File: src/rtl/plab4_net_router_output_ctrl_tp.sv
// ============================================================================
// plab4_net_router_output_ctrl_tp
//
// Output-port controller of the timing-protected (TP) router. It owns a
// two-domain time-slot schedule, arbitrates round-robin among the west,
// terminal and east input controllers, and only grants inputs whose domain
// tag matches the current slot. The last p_guard_cycles of every slot issue
// no grants, so traffic of one domain never spills into the other's slot.
//
// Parameters
//   p_slot_cycles   cycles per domain slot (>= 2)
//   p_guard_cycles  trailing no-grant cycles per slot (< p_slot_cycles)
//   p_in_domains    domain tag per input, bit i = domain of input i
//
// Ports
//   clk              rising-edge clock
//   reset            synchronous active-low reset
//   reqs[2:0]        request vector (0=west, 1=terminal, 2=east)
//   grants[2:0]      one-hot or zero; granted input transfers this cycle
//   out_val          a flit is presented on the output this cycle
//   out_rdy          downstream accepts the flit
//   sel[1:0]         registered crossbar select of the last winner
//   domain0/domain1  registered one-hot indication of the current slot owner
//
// Optional feature (macro PLAB4_NET_ROUTER_OUTPUT_CTRL_TP_STATS_EN):
//   xfer_cnt0[15:0]       transfers made in domain-0 slots (saturating)
//   xfer_cnt1[15:0]       transfers made in domain-1 slots (saturating)
//   guard_stall_cnt[15:0] cycles where a domain-matching request with
//                         out_rdy high was blocked only by the guard window
// ============================================================================
module plab4_net_router_output_ctrl_tp #(
    parameter int         p_slot_cycles  = 16,
    parameter int         p_guard_cycles = 2,
    parameter logic [2:0] p_in_domains   = 3'b010
) (
    input  logic        clk,
    input  logic        reset,
    input  logic [2:0]  reqs,
    output logic [2:0]  grants,
    output logic        out_val,
    input  logic        out_rdy,
    output logic [1:0]  sel,
    output logic        domain0,
    output logic        domain1
`ifdef PLAB4_NET_ROUTER_OUTPUT_CTRL_TP_STATS_EN
   ,output logic [15:0] xfer_cnt0,
    output logic [15:0] xfer_cnt1,
    output logic [15:0] guard_stall_cnt
`endif
);

    // ------------------------------------------------------------------
    // Elaboration-time parameter checks
    // ------------------------------------------------------------------
    generate
        if (p_slot_cycles < 2) begin : g_bad_slot
            $error("p_slot_cycles must be >= 2");
        end
        if (p_guard_cycles < 0 || p_guard_cycles >= p_slot_cycles) begin : g_bad_guard
            $error("p_guard_cycles must be in [0, p_slot_cycles)");
        end
    endgenerate

    localparam int lp_cnt_w = (p_slot_cycles < 2) ? 1 : $clog2(p_slot_cycles);

    localparam logic [lp_cnt_w-1:0] lp_last_slot = lp_cnt_w'(p_slot_cycles - 1);

    // One extra bit: with p_guard_cycles == 0 the threshold equals
    // p_slot_cycles, which may not fit in the counter width.
    localparam logic [lp_cnt_w:0] lp_guard_start =
        (lp_cnt_w + 1)'(p_slot_cycles - p_guard_cycles);

    // ------------------------------------------------------------------
    // State
    // ------------------------------------------------------------------
    logic                r_cur_dom;
    logic [lp_cnt_w-1:0] r_slot_cnt;
    logic [2:0]          r_prio;
    logic [1:0]          r_sel;
    logic                r_domain0;
    logic                r_domain1;

    // ------------------------------------------------------------------
    // Combinational arbitration
    // ------------------------------------------------------------------
    logic       w_slot_wrap;
    logic       w_next_dom;
    logic       w_guard;
    logic [2:0] w_dom_match;
    logic [2:0] w_elig;
    logic [2:0] w_grants;
    logic [1:0] w_win_idx;

    assign w_slot_wrap = (r_slot_cnt == lp_last_slot);
    assign w_next_dom  = w_slot_wrap ? ~r_cur_dom : r_cur_dom;
    assign w_guard     = ({1'b0, r_slot_cnt} >= lp_guard_start);

    always_comb begin
        for (int i = 0; i < 3; i++) begin
            w_dom_match[i] = (p_in_domains[i] == r_cur_dom);
        end
    end

    // Reset is folded in so grants/out_val are zero combinationally while
    // reset is held low, regardless of stale state.
    assign w_elig = reqs & w_dom_match & {3{~w_guard & out_rdy & reset}};

    // Circular scan upward from the one-hot priority pointer.
    // NOTE: every always_comb output gets a default first so no path leaves
    // it unassigned, which would otherwise infer a latch.
    always_comb begin
        w_grants = 3'b000;
        case (r_prio)
            3'b010: begin
                if      (w_elig[1]) w_grants = 3'b010;
                else if (w_elig[2]) w_grants = 3'b100;
                else if (w_elig[0]) w_grants = 3'b001;
            end
            3'b100: begin
                if      (w_elig[2]) w_grants = 3'b100;
                else if (w_elig[0]) w_grants = 3'b001;
                else if (w_elig[1]) w_grants = 3'b010;
            end
            default: begin
                if      (w_elig[0]) w_grants = 3'b001;
                else if (w_elig[1]) w_grants = 3'b010;
                else if (w_elig[2]) w_grants = 3'b100;
            end
        endcase
    end

    always_comb begin
        w_win_idx = 2'd0;
        if (w_grants[1]) w_win_idx = 2'd1;
        if (w_grants[2]) w_win_idx = 2'd2;
    end

    assign grants  = w_grants;
    assign out_val = |w_grants;
    assign sel     = r_sel;
    assign domain0 = r_domain0;
    assign domain1 = r_domain1;

    // ------------------------------------------------------------------
    // Schedule, pointer and select registers
    // ------------------------------------------------------------------
    // NOTE: sequential state uses non-blocking assignments only, and the
    // reset is sampled on the clock edge (synchronous), not in the
    // sensitivity list.
    always_ff @(posedge clk) begin
        if (!reset) begin
            r_cur_dom  <= 1'b0;
            r_slot_cnt <= '0;
            r_prio     <= 3'b001;
            r_sel      <= 2'd0;
            r_domain0  <= 1'b1;
            r_domain1  <= 1'b0;
        end else begin
            r_slot_cnt <= w_slot_wrap ? '0 : r_slot_cnt + lp_cnt_w'(1);
            r_cur_dom  <= w_next_dom;
            // Domain outputs are their own flops tracking the next domain,
            // so they stay exactly one-hot and glitch-free.
            r_domain0  <= ~w_next_dom;
            r_domain1  <= w_next_dom;
            if (|w_grants) begin
                r_prio <= {w_grants[1:0], w_grants[2]};
                r_sel  <= w_win_idx;
            end
        end
    end

`ifdef PLAB4_NET_ROUTER_OUTPUT_CTRL_TP_STATS_EN
    // ------------------------------------------------------------------
    // Saturating statistics counters
    // ------------------------------------------------------------------
    logic [15:0] r_xfer_cnt0;
    logic [15:0] r_xfer_cnt1;
    logic [15:0] r_guard_stall_cnt;
    logic        w_guard_stall;

    // Would have been granted had the guard window not been active.
    assign w_guard_stall = w_guard & out_rdy & (|(reqs & w_dom_match));

    always_ff @(posedge clk) begin
        if (!reset) begin
            r_xfer_cnt0       <= 16'd0;
            r_xfer_cnt1       <= 16'd0;
            r_guard_stall_cnt <= 16'd0;
        end else begin
            if ((|w_grants) && !r_cur_dom && r_xfer_cnt0 != 16'hFFFF)
                r_xfer_cnt0 <= r_xfer_cnt0 + 16'd1;
            if ((|w_grants) && r_cur_dom && r_xfer_cnt1 != 16'hFFFF)
                r_xfer_cnt1 <= r_xfer_cnt1 + 16'd1;
            if (w_guard_stall && r_guard_stall_cnt != 16'hFFFF)
                r_guard_stall_cnt <= r_guard_stall_cnt + 16'd1;
        end
    end

    assign xfer_cnt0       = r_xfer_cnt0;
    assign xfer_cnt1       = r_xfer_cnt1;
    assign guard_stall_cnt = r_guard_stall_cnt;
`endif

endmodule
File: config.mk
export PLATFORM = asap7
export DESIGN_NAME = plab4_net_router_output_ctrl_tp
export DESIGN_NICKNAME = d
export VERILOG_FILES = /design/src/rtl/plab4_net_router_output_ctrl_tp.sv
export SDC_FILE = /design/constraint.sdc
export NUM_CORES = 1
export LEC_CHECK = 0
export ABC_AREA = 1
export BUFFER_PORTS_ARGS = -buffer_cell BUFx3_ASAP7_75t_R
export CELL_PAD_IN_SITES_DETAIL_PLACEMENT = 0
export CELL_PAD_IN_SITES_GLOBAL_PLACEMENT = 1
export CORE_MARGIN = 1
export CORE_UTILIZATION = 38
export CORNER = TC
export CTS_BUF_LIST = BUFx4_ASAP7_75t_R BUFx8_ASAP7_75t_R
export DETAILED_ROUTE_END_ITERATION = 10
export PLACE_DENSITY_LB_ADDON = 0.1
export SLEW_MARGIN = 40
export SYNTH_ARGS = -nofsm -noshare
export SYNTH_HDL_FRONTEND = slang
export SYNTH_SLANG_ARGS = --single-unit
File: constraint.sdc
# times in ps, capacitances in fF
create_clock -name clk -period 200 [get_ports clk]
set_input_delay 30 -clock clk [delete_from_list [all_inputs] [get_ports clk]]
set_output_delay 30 -clock clk [all_outputs]
set_load 1 [all_outputs]
==> out/metrics.csv, run 1 <==
stage;metric;value;unit
pwr;Power Internal;0.120;mW
clock_network;Root Driver;BUFx4;
pwr;sw power;0.0334;mW
timing;Tcrit/Tclk final;1.39;
finish;Filler cells;114;
pwr;Max VDD drop;0.00389;V
synthesis;most used flip-flop cell after synthesis;DFFHQNx1;
global_routing;GRT Residual Overflow;0;
worst_setup_path;Worst R2R Path Depth;8;
worst_setup_path;Critical Path RT;170;ps
finish;n_diodes;0;
floorplanning;Initial Util;0.406;
pwr;Sw Ratio;0.218;
drt;via count;611;
drt;Avg WL per Cell;1.07;um
pwr;sequential power share;0.415;
synthesis;Synth top area share;0.371;
placed_design;input/output buffers;13;
timing;Least-Margin Pin Slew;49.4;ps
timing;Max Fclk;3600;MHz
worst_setup_path;nature of the critical path startpoint;register;
status;status;complete, but fails checks;
synthesis;count leader, synth;INVx1;
pwr;Clk pwr share;0.420;
worst_setup_path;crit-path max FO;3;
clock_network;cts hold-fix bufs;0;
floorplanning;core area;19.4;sq um
finish;ratio of cells with drive above 1 in the final layout;0.567;
floorplanning;row count;16;
status;failing checks;setup timing;
synthesis;most frequent cells after synthesis;INVx1 (13), DFFHQNx1 (10), NAND2x1 (8);
synthesis;synthesized area per cell;0.119;sq um
synthesis;largest cells by area after synthesis;DFFHQNx1 (37%), NAND2x1 (8.9%), AND3x1 (7.8%);
synthesis;Post-Syn Instances;66;
synthesis;synthesized area;7.86;sq um
global_routing;number of global-route vias before repair;615;
worst_setup_path;CP endpoint kind;output port;
timing;Slew Limit Fails;0;
drt;Via density;4.49;
synthesis;Synth Register Bits;10;
placed_design;pre-CTS setup slack;-38.9;ps
synthesis;Synth cell types;19;
timing;Setup Skew;1.67;ps
clock_network;Num CTS Buffers;3;
timing;Slew headroom;0.846;
finish;Area Growth Syn to Fin;61.2;%
synthesis;synth warn;1;
floorplanning;I/O pins;14;
finish;Finished Layout Cells;136;
job;max_cap viols;0;
floorplanning;Die X;6.55;um
clock_network;Sink Count;10;
pwr;power density over the cells;12100;nW/um^2
placed_design;placed insts;123;
clock_network;CTS Buffer Depth;2;
placed_design;detailed placement HPWL;104;um
synthesis;register area share after synthesis;0.371;
synthesis;Syn Nets;72;
min_path;WHS Path Cells;2;
clock_network;clock slew at reported path FFs;16;ps
synthesis;Synth async-reset ratio;0;
placed_design;gp weighted congestion;0.478;
clock_network;H-tree levels;1;
floorplanning;Die H;6.55;um
drt;drt pass-1 iters;2;
timing;RSZ-0062 raised after global routing;true;
drt;Post-Route WL;145;um
drt;1st-iter DRT viols;5;
drt;antenna-violating nets left;0;
timing;Setup WS post-layout;-77.9;ps
timing;final hold vios;0;
clock_network;CTS tree;built;
finish;Util after Layout;0.654;
clock_network;worst-skew pair later-pin latency;47;ps
pwr;Leakage;14.2;nW
timing;Finish-stage setup viols;8;
worst_setup_path;critical setup path kind;reg2out;
min_path;type of the worst min-delay path;in2reg;
timing;Period minus WS final;278;ps
global_routing;largest net degree at the start of global routing;8;
worst_setup_path;CP arrival;248;ps
floorplanning;Die Area;42.9;sq um
global_routing;global-route wire length before repair;243;um
drt;DRC;0;
pwr;Comb pwr share;0.166;
finish;Layout Nets;111;
global_routing;All-Layer GR Usage;0.0459;
synthesis;area leader, netlist;DFFHQNx1;
-- area by class of cell --
cell class	instances	area (sq um)	share of cell area
multi-input combinational	38	4.29	0.338
timing repair buffer	36	3.21	0.253
sequential	10	2.92	0.230
tap	32	0.933	0.0736
inverter	16	0.846	0.0667
clock buffer	4	0.481	0.0380
-- final timing paths --
| check | from | endpoint | slack (ps) |
|---|---|---|---|
| max | r_prio[1] | out_val | -78 |
| min | reset | domain1 | 7 |
| min reg2reg | r_prio[0] | r_prio[0] | 73 |
| max reg2reg | r_slot_cnt[3] | sel[1] | -32 |
-- power groups by stage --
stage	Sequential, mW	Combinational, mW	Clock (mW)
floorplan	0.0658	0.0121	0
global placement	0.0653	0.0210	0
detailed placement	0.0654	0.0210	0
CTS	0.0635	0.0235	0.0646
global route	0.0636	0.0265	0.0666
finish	0.0635	0.0254	0.0644
-- critical path: stages, from the launching register on --
cell,delay [ps]
DFFHQNx1,53
INVx1,16
AND3x1,28
INVx2,11
NAND2x1,13
NOR2x1,15
AOI21x1,31
NAND2x2,14
BUFx3,19
-- timing repair --
item,4_1_cts,5_1_grt
setup buffers,9,5
pin swaps,5,7
setup endpoints to repair,8,11
gates resized for setup,4,6
-- logic make-up after synthesis --
group / count (synthesis) / synth area share
buffers and inverters: 18 / 0.128
AOI/OAI and AO/OA: 8 / 0.124
and+or+nand+nor: 29 / 0.356
xor gates and xnor gates: 1 / 0.0204
DFF: 10 / 0.371
-- metrics by stage --
stage / instance area, sq um / power (mW) / hold WS (ps) / setup TNS (ps)
final: 12.7 / 0.153 / 7.16 / -351
after global routing: 12.7 / 0.157 / 6.88 / -435
after global placement: 10.9 / 0.0864 / 59.6 / -201
after CTS: 12.4 / 0.152 / 7.26 / -365
after detailed placement: 10.9 / 0.0864 / 59.3 / -209
after floorplan: 7.87 / 0.0779 / 51.3 / -115
-- sequential cells by signal (all words and copies together) (netlist names) --
signal / cells
sel: 1
r_slot_cnt: 4
domain0: 1
domain1: 1
r_prio: 3
-- per-layer routing --
layer	GRT usage	up-vias	routed length (um)
M3	0.0837	24	66
M4	0.0180	8	9
M7	0	-	0
M2	0.0992	306	64
M1	-	273	-
M6	0	0	0
M5	0.0246	0	4
-- placed cells by master (no fill, tap or decap), types with 2 or more instances in the layout --
cell / n
BUFx3: 35
DFFHQNx1: 10
INVx1: 9
NAND2x1: 7
AND3x1: 6
INVx2: 5
NOR2x1: 4
AOI21x1: 4
NAND2x2: 3
BUFx4: 3
AND2x2: 2
OAI21x1: 2
NAND3x1: 2
AND2x4: 2
Power figures use the tool's default switching activity.
==> inputs of run 2 (changes only) <==
--- a/config.mk
+++ b/config.mk
@@ -10,7 +10,7 @@
 export CELL_PAD_IN_SITES_DETAIL_PLACEMENT = 0
 export CELL_PAD_IN_SITES_GLOBAL_PLACEMENT = 1
 export CORE_MARGIN = 1
-export CORE_UTILIZATION = 38
+export CORE_UTILIZATION = 45
 export CORNER = TC
 export CTS_BUF_LIST = BUFx4_ASAP7_75t_R BUFx8_ASAP7_75t_R
 export DETAILED_ROUTE_END_ITERATION = 10
==> constraint.sdc (replaced) <==
# times in ps, capacitances in fF
create_clock -name clk -period 326 [get_ports clk]
set_input_delay 48.9 -clock clk [delete_from_list [all_inputs] [get_ports clk]]
set_output_delay 48.9 -clock clk [all_outputs]
set_load 1 [all_outputs]
==> run 2 against run 1 <==
First-iteration DRC count fell by 20%. Largest cell class unchanged. Flip-flop and latch count unchanged. The flow now finishes without violations. Die area shrank 11%. Wire length fell by 21%. Clock power down 57%. Highest routed layer unchanged.
==> out/metrics.csv, run 2 (synthesized netlist as in run 1, its figures left out) <==
stage;metric;value;unit;change
status;status;completed;;
worst_setup_path;Worst path top cell family by delay;simple AND/OR/NAND/NOR gates;;
drt;Post-Route WL;114;um;-21%
worst_setup_path;Crit path buffers/inverters;1;;-2
drt;via count;520;;-15%
pwr;Leakage;9.37;nW;-34%
timing;Tcrit/Tclk final;0.959;;
clock_network;cts hold-fix bufs;0;;unchanged
floorplanning;I/O pins;14;;unchanged
worst_setup_path;critical path depth;6;;-2
floorplanning;Initial Util;0.473;;+0.0669
drt;Via density;4.64;;+3.3%
timing;Slew headroom;0.817;;-0.0291
global_routing;grt M3 use;0.0740;;-0.00967
floorplanning;Die H;6.18;um;-5.6%
clock_network;Root Driver;BUFx4;;
global_routing;number of global-route vias before repair;535;;-13%
job;max_cap viols;0;;unchanged
floorplanning;Die Area;38.2;sq um;-11%
worst_setup_path;Critical Path RT;277;ps;+107 ps
placed_design;gp weighted congestion;0.501;;+4.9%
timing;final hold vios;0;;unchanged
worst_setup_path;critical path cell sequence;NOR2x1, AOI21x1, AND3x1, NOR2x1, NAND2x2, BUFx3;;
global_routing;GRT Residual Overflow;0;;unchanged
timing;Setup Skew;1.30;ps;-0.368 ps
timing;RSZ-0062 raised after global routing;false;;
placed_design;detailed placement HPWL;93;um;-11%
finish;max reg flops;4;;unchanged
finish;Top reg by flops;r_slot_cnt;;
timing;Finish-stage setup viols;0;;-8
clock_network;CTS Buffer Depth;2;;unchanged
global_routing;M4 GRT Util;0.0281;;+0.0101
clock_network;CTS tree;built;;
worst_setup_path;CP arrival;264;ps;+16 ps
finish;ratio of cells with drive above 1 in the final layout;0.366;;-0.201
finish;Layout Nets;90;;-19%
floorplanning;row count;15;;-1
clock_network;clock slew at reported path FFs;14;ps;about the same
min_path;type of the worst min-delay path;in2reg;;
pwr;Max VDD drop;0.00169;V;-57%
timing;setup TNS;0;ps;+351 ps
finish;commonest non-fill, non-tap cell in the layout;BUFx3;;
worst_setup_path;crit-path max FO;4;;+1
worst_setup_path;CP endpoint kind;output port;;
global_routing;largest net degree at the start of global routing;10;;+2
global_routing;global-route wire length before repair;201;um;-17%
timing;Max Fclk;3200;MHz;
finish;Util after Layout;0.610;;-0.0447
drt;Avg WL per Cell;1.02;um;-4.5%
finish;biggest regs;r_slot_cnt: 4 flops, r_prio: 3 flops;;
drt;antenna-violating nets left;0;;unchanged
clock_network;postcts setup bufs;0;;-9
drt;DRC;0;;unchanged
clock_network;Num CTS Buffers;3;;unchanged
clock_network;Sink Count;10;;unchanged
pwr;Design Power;0.0777;mW;-49%
finish;most frequent cells in the layout;BUFx3 (15), INVx1 (13), DFFHQNx1 (10);;
worst_setup_path;Slowest-stage cell, CP;DFFHQNx1;;
finish;Area Growth Syn to Fin;28.9;%;
global_routing;All-Layer GR Usage;0.0458;;-0.000137
finish;n_diodes;0;;unchanged
global_routing;routing usage on M2;0.0960;;-0.00320
timing;Slew Limit Fails;0;;unchanged
finish;finished layout cell area;10.1;sq um;-20%
clock_network;H-tree levels;1;;unchanged
worst_setup_path;most used cell, CP;NOR2x1;;
floorplanning;core area;16.6;sq um;-14%
min_path;WHS Path Cells;2;;unchanged
placed_design;input/output buffers;13;;unchanged
worst_setup_path;Crit path largest cell delay;64;ps;+10 ps
pwr;power density over the cells;7670;nW/um^2;-37%
clock_network;worst-skew pair later-pin latency;47;ps;about the same
global_routing;busiest layer in global routing;M2;;
floorplanning;Die X;6.18;um;-5.6%
clock_network;cts repair resizes;0;;-4
timing;Period minus WS final;313;ps;
timing;Hold WS;29.4;ps;+22.2 ps
worst_setup_path;critical setup path kind;reg2out;;
drt;1st-iter DRT viols;4;;-1
placed_design;DP Area;9.65;sq um;-12%
worst_setup_path;Worst R2R Path Depth;9;;+1
worst_setup_path;nature of the critical path startpoint;register;;
timing;Least-Margin Pin Slew;58.7;ps;+9.31 ps
drt;drt pass-1 iters;2;;unchanged
run 2: through the flow:
step,std cells,setup slack [ps]
after global routing,112,1.28
after CTS,110,4.47
after detailed placement,107,57.4
after floorplan,66,88.2
final,112,13.3
after global placement,107,59.0
run 2: final timing paths:
path              slack, ps             to          start
hold / removal           29  r_slot_cnt[3]          reset
setup reg to reg         84      r_prio[2]      r_prio[2]
hold reg to reg          57      r_prio[0]      r_prio[0]
setup / recovery         13        out_val  r_slot_cnt[2]
run 2: routing by layer:
metal	wire (um)	share of wire
M2	47	0.41
M3	46	0.40
M4	12	0.11
M5	8	0.070
M6	0	0
M7	0	0
run 2: area by class of cell:
cell class,instances,area [sq um]
multi-input combinational,38,3.94
tap,30,0.875
timing repair buffer,15,1.31
fill,122,6.49
clock buffer,3,0.306
sequential,10,2.92
inverter,16,0.787
run 2: power breakdown:
group | switching [mW] | total, mW | internal [mW]
Combinational | 0.00518 | 0.0104 | 0.00524
Sequential | 0.00122 | 0.0395 | 0.0382
Clock | 0.0114 | 0.0279 | 0.0165
==> inputs of run 3 (changes only) <==
--- a/config.mk
+++ b/config.mk
@@ -15,6 +15,7 @@
 export CTS_BUF_LIST = BUFx4_ASAP7_75t_R BUFx8_ASAP7_75t_R
 export DETAILED_ROUTE_END_ITERATION = 10
 export PLACE_DENSITY_LB_ADDON = 0.1
+export RECOVER_POWER = 25
 export SLEW_MARGIN = 40
 export SYNTH_ARGS = -nofsm -noshare
 export SYNTH_HDL_FRONTEND = slang
==> run 3 against run 2 <==
Register-to-register slack is essentially flat. Fmax did not move. Sequential power is essentially flat. Flip-flop and latch count unchanged. Hold slack hardly changed. First-iteration DRC count unchanged. Clock power barely moved. Die area unchanged. Design area down 0.14%. Largest cell class unchanged. Largest power group unchanged.
==> out/metrics.csv, run 3 (synthesized netlist as in run 1, its figures left out) <==
stage;metric;value;unit;change
worst_setup_path;most used cell, CP;NOR2x1;;
finish;Area Growth Syn to Fin;28.8;%;
clock_network;Root Driver;BUFx4;;
timing;Least-Margin Pin Slew;58.7;ps;unchanged
drt;Via density;4.64;;unchanged
floorplanning;row count;15;;unchanged
floorplanning;Die X;6.18;um;unchanged
floorplanning;core area;16.6;sq um;unchanged
worst_setup_path;Critical Path RT;277;ps;about the same
finish;Reg area;2.92;sq um;unchanged
floorplanning;I/O pins;14;;unchanged
finish;Filler cells;123;;+0.82%
finish;Layout Nets;90;;unchanged
drt;antenna-violating nets left;0;;unchanged
worst_setup_path;FF-to-FF End;r_prio[2];;
clock_network;CTS tree;built;;
finish;area of the multi-input gates;3.94;sq um;unchanged
clock_network;worst-skew pair later-pin latency;47;ps;about the same
clock_network;H-tree levels;1;;unchanged
worst_setup_path;critical path cell sequence;NOR2x1, AOI21x1, AND3x1, NOR2x1, NAND2x2, BUFx3;;
worst_setup_path;Slowest-stage cell, CP;DFFHQNx1;;
clock_network;clock slew at reported path FFs;14;ps;about the same
worst_setup_path;nature of the critical path startpoint;register;;
drt;1st-iter DRT viols;4;;unchanged
timing;RSZ-0062 raised after global routing;false;;
drt;Avg WL per Cell;1.02;um;unchanged
global_routing;GRT Residual Overflow;0;;unchanged
worst_setup_path;flop-to-flop setup slack;84;ps;about the same
finish;n_diodes;0;;unchanged
timing;final hold vios;0;;unchanged
timing;Slew Limit Fails;0;;unchanged
finish;ratio of cells with drive above 1 in the final layout;0.366;;unchanged
finish;Top reg by flops;r_slot_cnt;;
timing;Finish-stage setup viols;0;;unchanged
min_path;type of the worst min-delay path;in2reg;;
clock_network;cts hold-fix bufs;0;;unchanged
timing;setup TNS;0;ps;unchanged
drt;via count;520;;unchanged
finish;biggest regs;r_slot_cnt: 4 flops, r_prio: 3 flops;;
pwr;Max VDD drop;0.00169;V;about the same
worst_setup_path;crit path from;r_slot_cnt[2];;
timing;Setup Skew;1.30;ps;-0.00348 ps
status;status;completed;;
drt;Post-Route WL;114;um;unchanged
worst_setup_path;crit-path max FO;4;;unchanged
timing;Slew headroom;0.817;;unchanged
worst_setup_path;Crit path largest cell delay;64;ps;about the same
worst_setup_path;critical setup path kind;reg2out;;
timing;Tcrit/Tclk final;0.959;;unchanged
floorplanning;Die Area;38.2;sq um;unchanged
clock_network;Sink Count;10;;unchanged
finish;commonest non-fill, non-tap cell in the layout;BUFx3;;
finish;most frequent cells in the layout;BUFx3 (14), INVx1 (13), DFFHQNx1 (10);;
min_path;start point of the worst hold path;reset;;
floorplanning;Initial Util;0.473;;unchanged
timing;Max Fclk;3200;MHz;unchanged
placed_design;gp weighted congestion;0.501;;unchanged
global_routing;number of global-route vias before repair;535;;unchanged
worst_setup_path;CP endpoint kind;output port;;
pwr;power density over the cells;7680;nW/um^2;+0.15%
global_routing;largest net degree at the start of global routing;10;;unchanged
worst_setup_path;R2R Path Start;r_prio[2];;
floorplanning;Die H;6.18;um;unchanged
clock_network;CTS Buffer Depth;2;;unchanged
placed_design;detailed placement HPWL;93;um;unchanged
clock_network;Num CTS Buffers;3;;unchanged
min_path;WHS Path Cells;2;;unchanged
global_routing;global-route wire length before repair;201;um;unchanged
pwr;Design Power;0.0777;mW;about the same
timing;Period minus WS final;313;ps;unchanged
worst_setup_path;Worst R2R Path Depth;9;;unchanged
global_routing;All-Layer GR Usage;0.0458;;unchanged
job;max_cap viols;0;;unchanged
drt;DRC;0;;unchanged
min_path;hold endpoint;r_slot_cnt[3];;
finish;max reg flops;4;;unchanged
drt;drt pass-1 iters;2;;unchanged
placed_design;input/output buffers;13;;unchanged
worst_setup_path;CP arrival;264;ps;about the same
pwr;Leakage;9.30;nW;-0.74%
## run 3: cell types whose count changed in the layout (fill, tap and decap cells not counted)
cell	previous run	this run
BUFx2	0	1
BUFx3	15	14
## run 3: power by group
| part | leakage, nW | internal (mW) | switching, mW | total [mW] |
|---|---|---|---|---|
| logic | 6.73 | 0.00524 | 0.00518 | 0.0104 |
| clock network | 0.358 | 0.0165 | 0.0114 | 0.0279 |
| registers | 2.21 | 0.0382 | 0.00122 | 0.0395 |
## run 3: critical path, delay by kind of cell, from the launching register on
| family | cells | cell delay [ps] |
|---|---|---|
| flops | 1 | 64 |
| simple gates | 4 | 112 |
| buf+inv | 1 | 21 |
| compound gates | 1 | 19 |
## run 3: cell type report
cell class | count | share of cell area
inverters | 16 | 0.0778
clock buffers | 3 | 0.0303
well taps | 30 | 0.0865
repair buffers | 15 | 0.128
flip-flops and latches | 10 | 0.288
multi-input cells | 38 | 0.389
## run 3: what timing repair did
item / in CTS / in global routing
gates resized for setup: 0 / 0
setup buffers: 0 / 2
setup endpoints to repair: 0 / 1
## run 3: worst max path at each step
stage	cells after the start	to	slack, ps
after global routing	8	out_val	1
after detailed placement	8	out_val	57
after CTS	8	out_val	4
after global placement	8	out_val	59
after floorplan	7	out_val	88
final	6	out_val	13
## run 3: metal layers
layer  vias up  track usage  wire, um
M1         230            -         -
M2         259       0.0960        47
M3          21       0.0740        46
M4          10       0.0281        12
M5           0       0.0312         8
M6           0            0         0
M7           -            0         0
## run 3: stage by stage
step	utilization	cells	instance area, sq um	hold WS (ps)	setup slack [ps]
floorplan	-	66	7.86	52.6	88.2
global placement	0.581	107	9.65	56.1	59.0
detailed placement	0.581	107	9.65	57.0	57.4
CTS	0.599	110	9.96	29.1	4.47
global route	0.609	112	10.1	29.8	1.28
finish	0.609	112	10.1	29.4	13.3
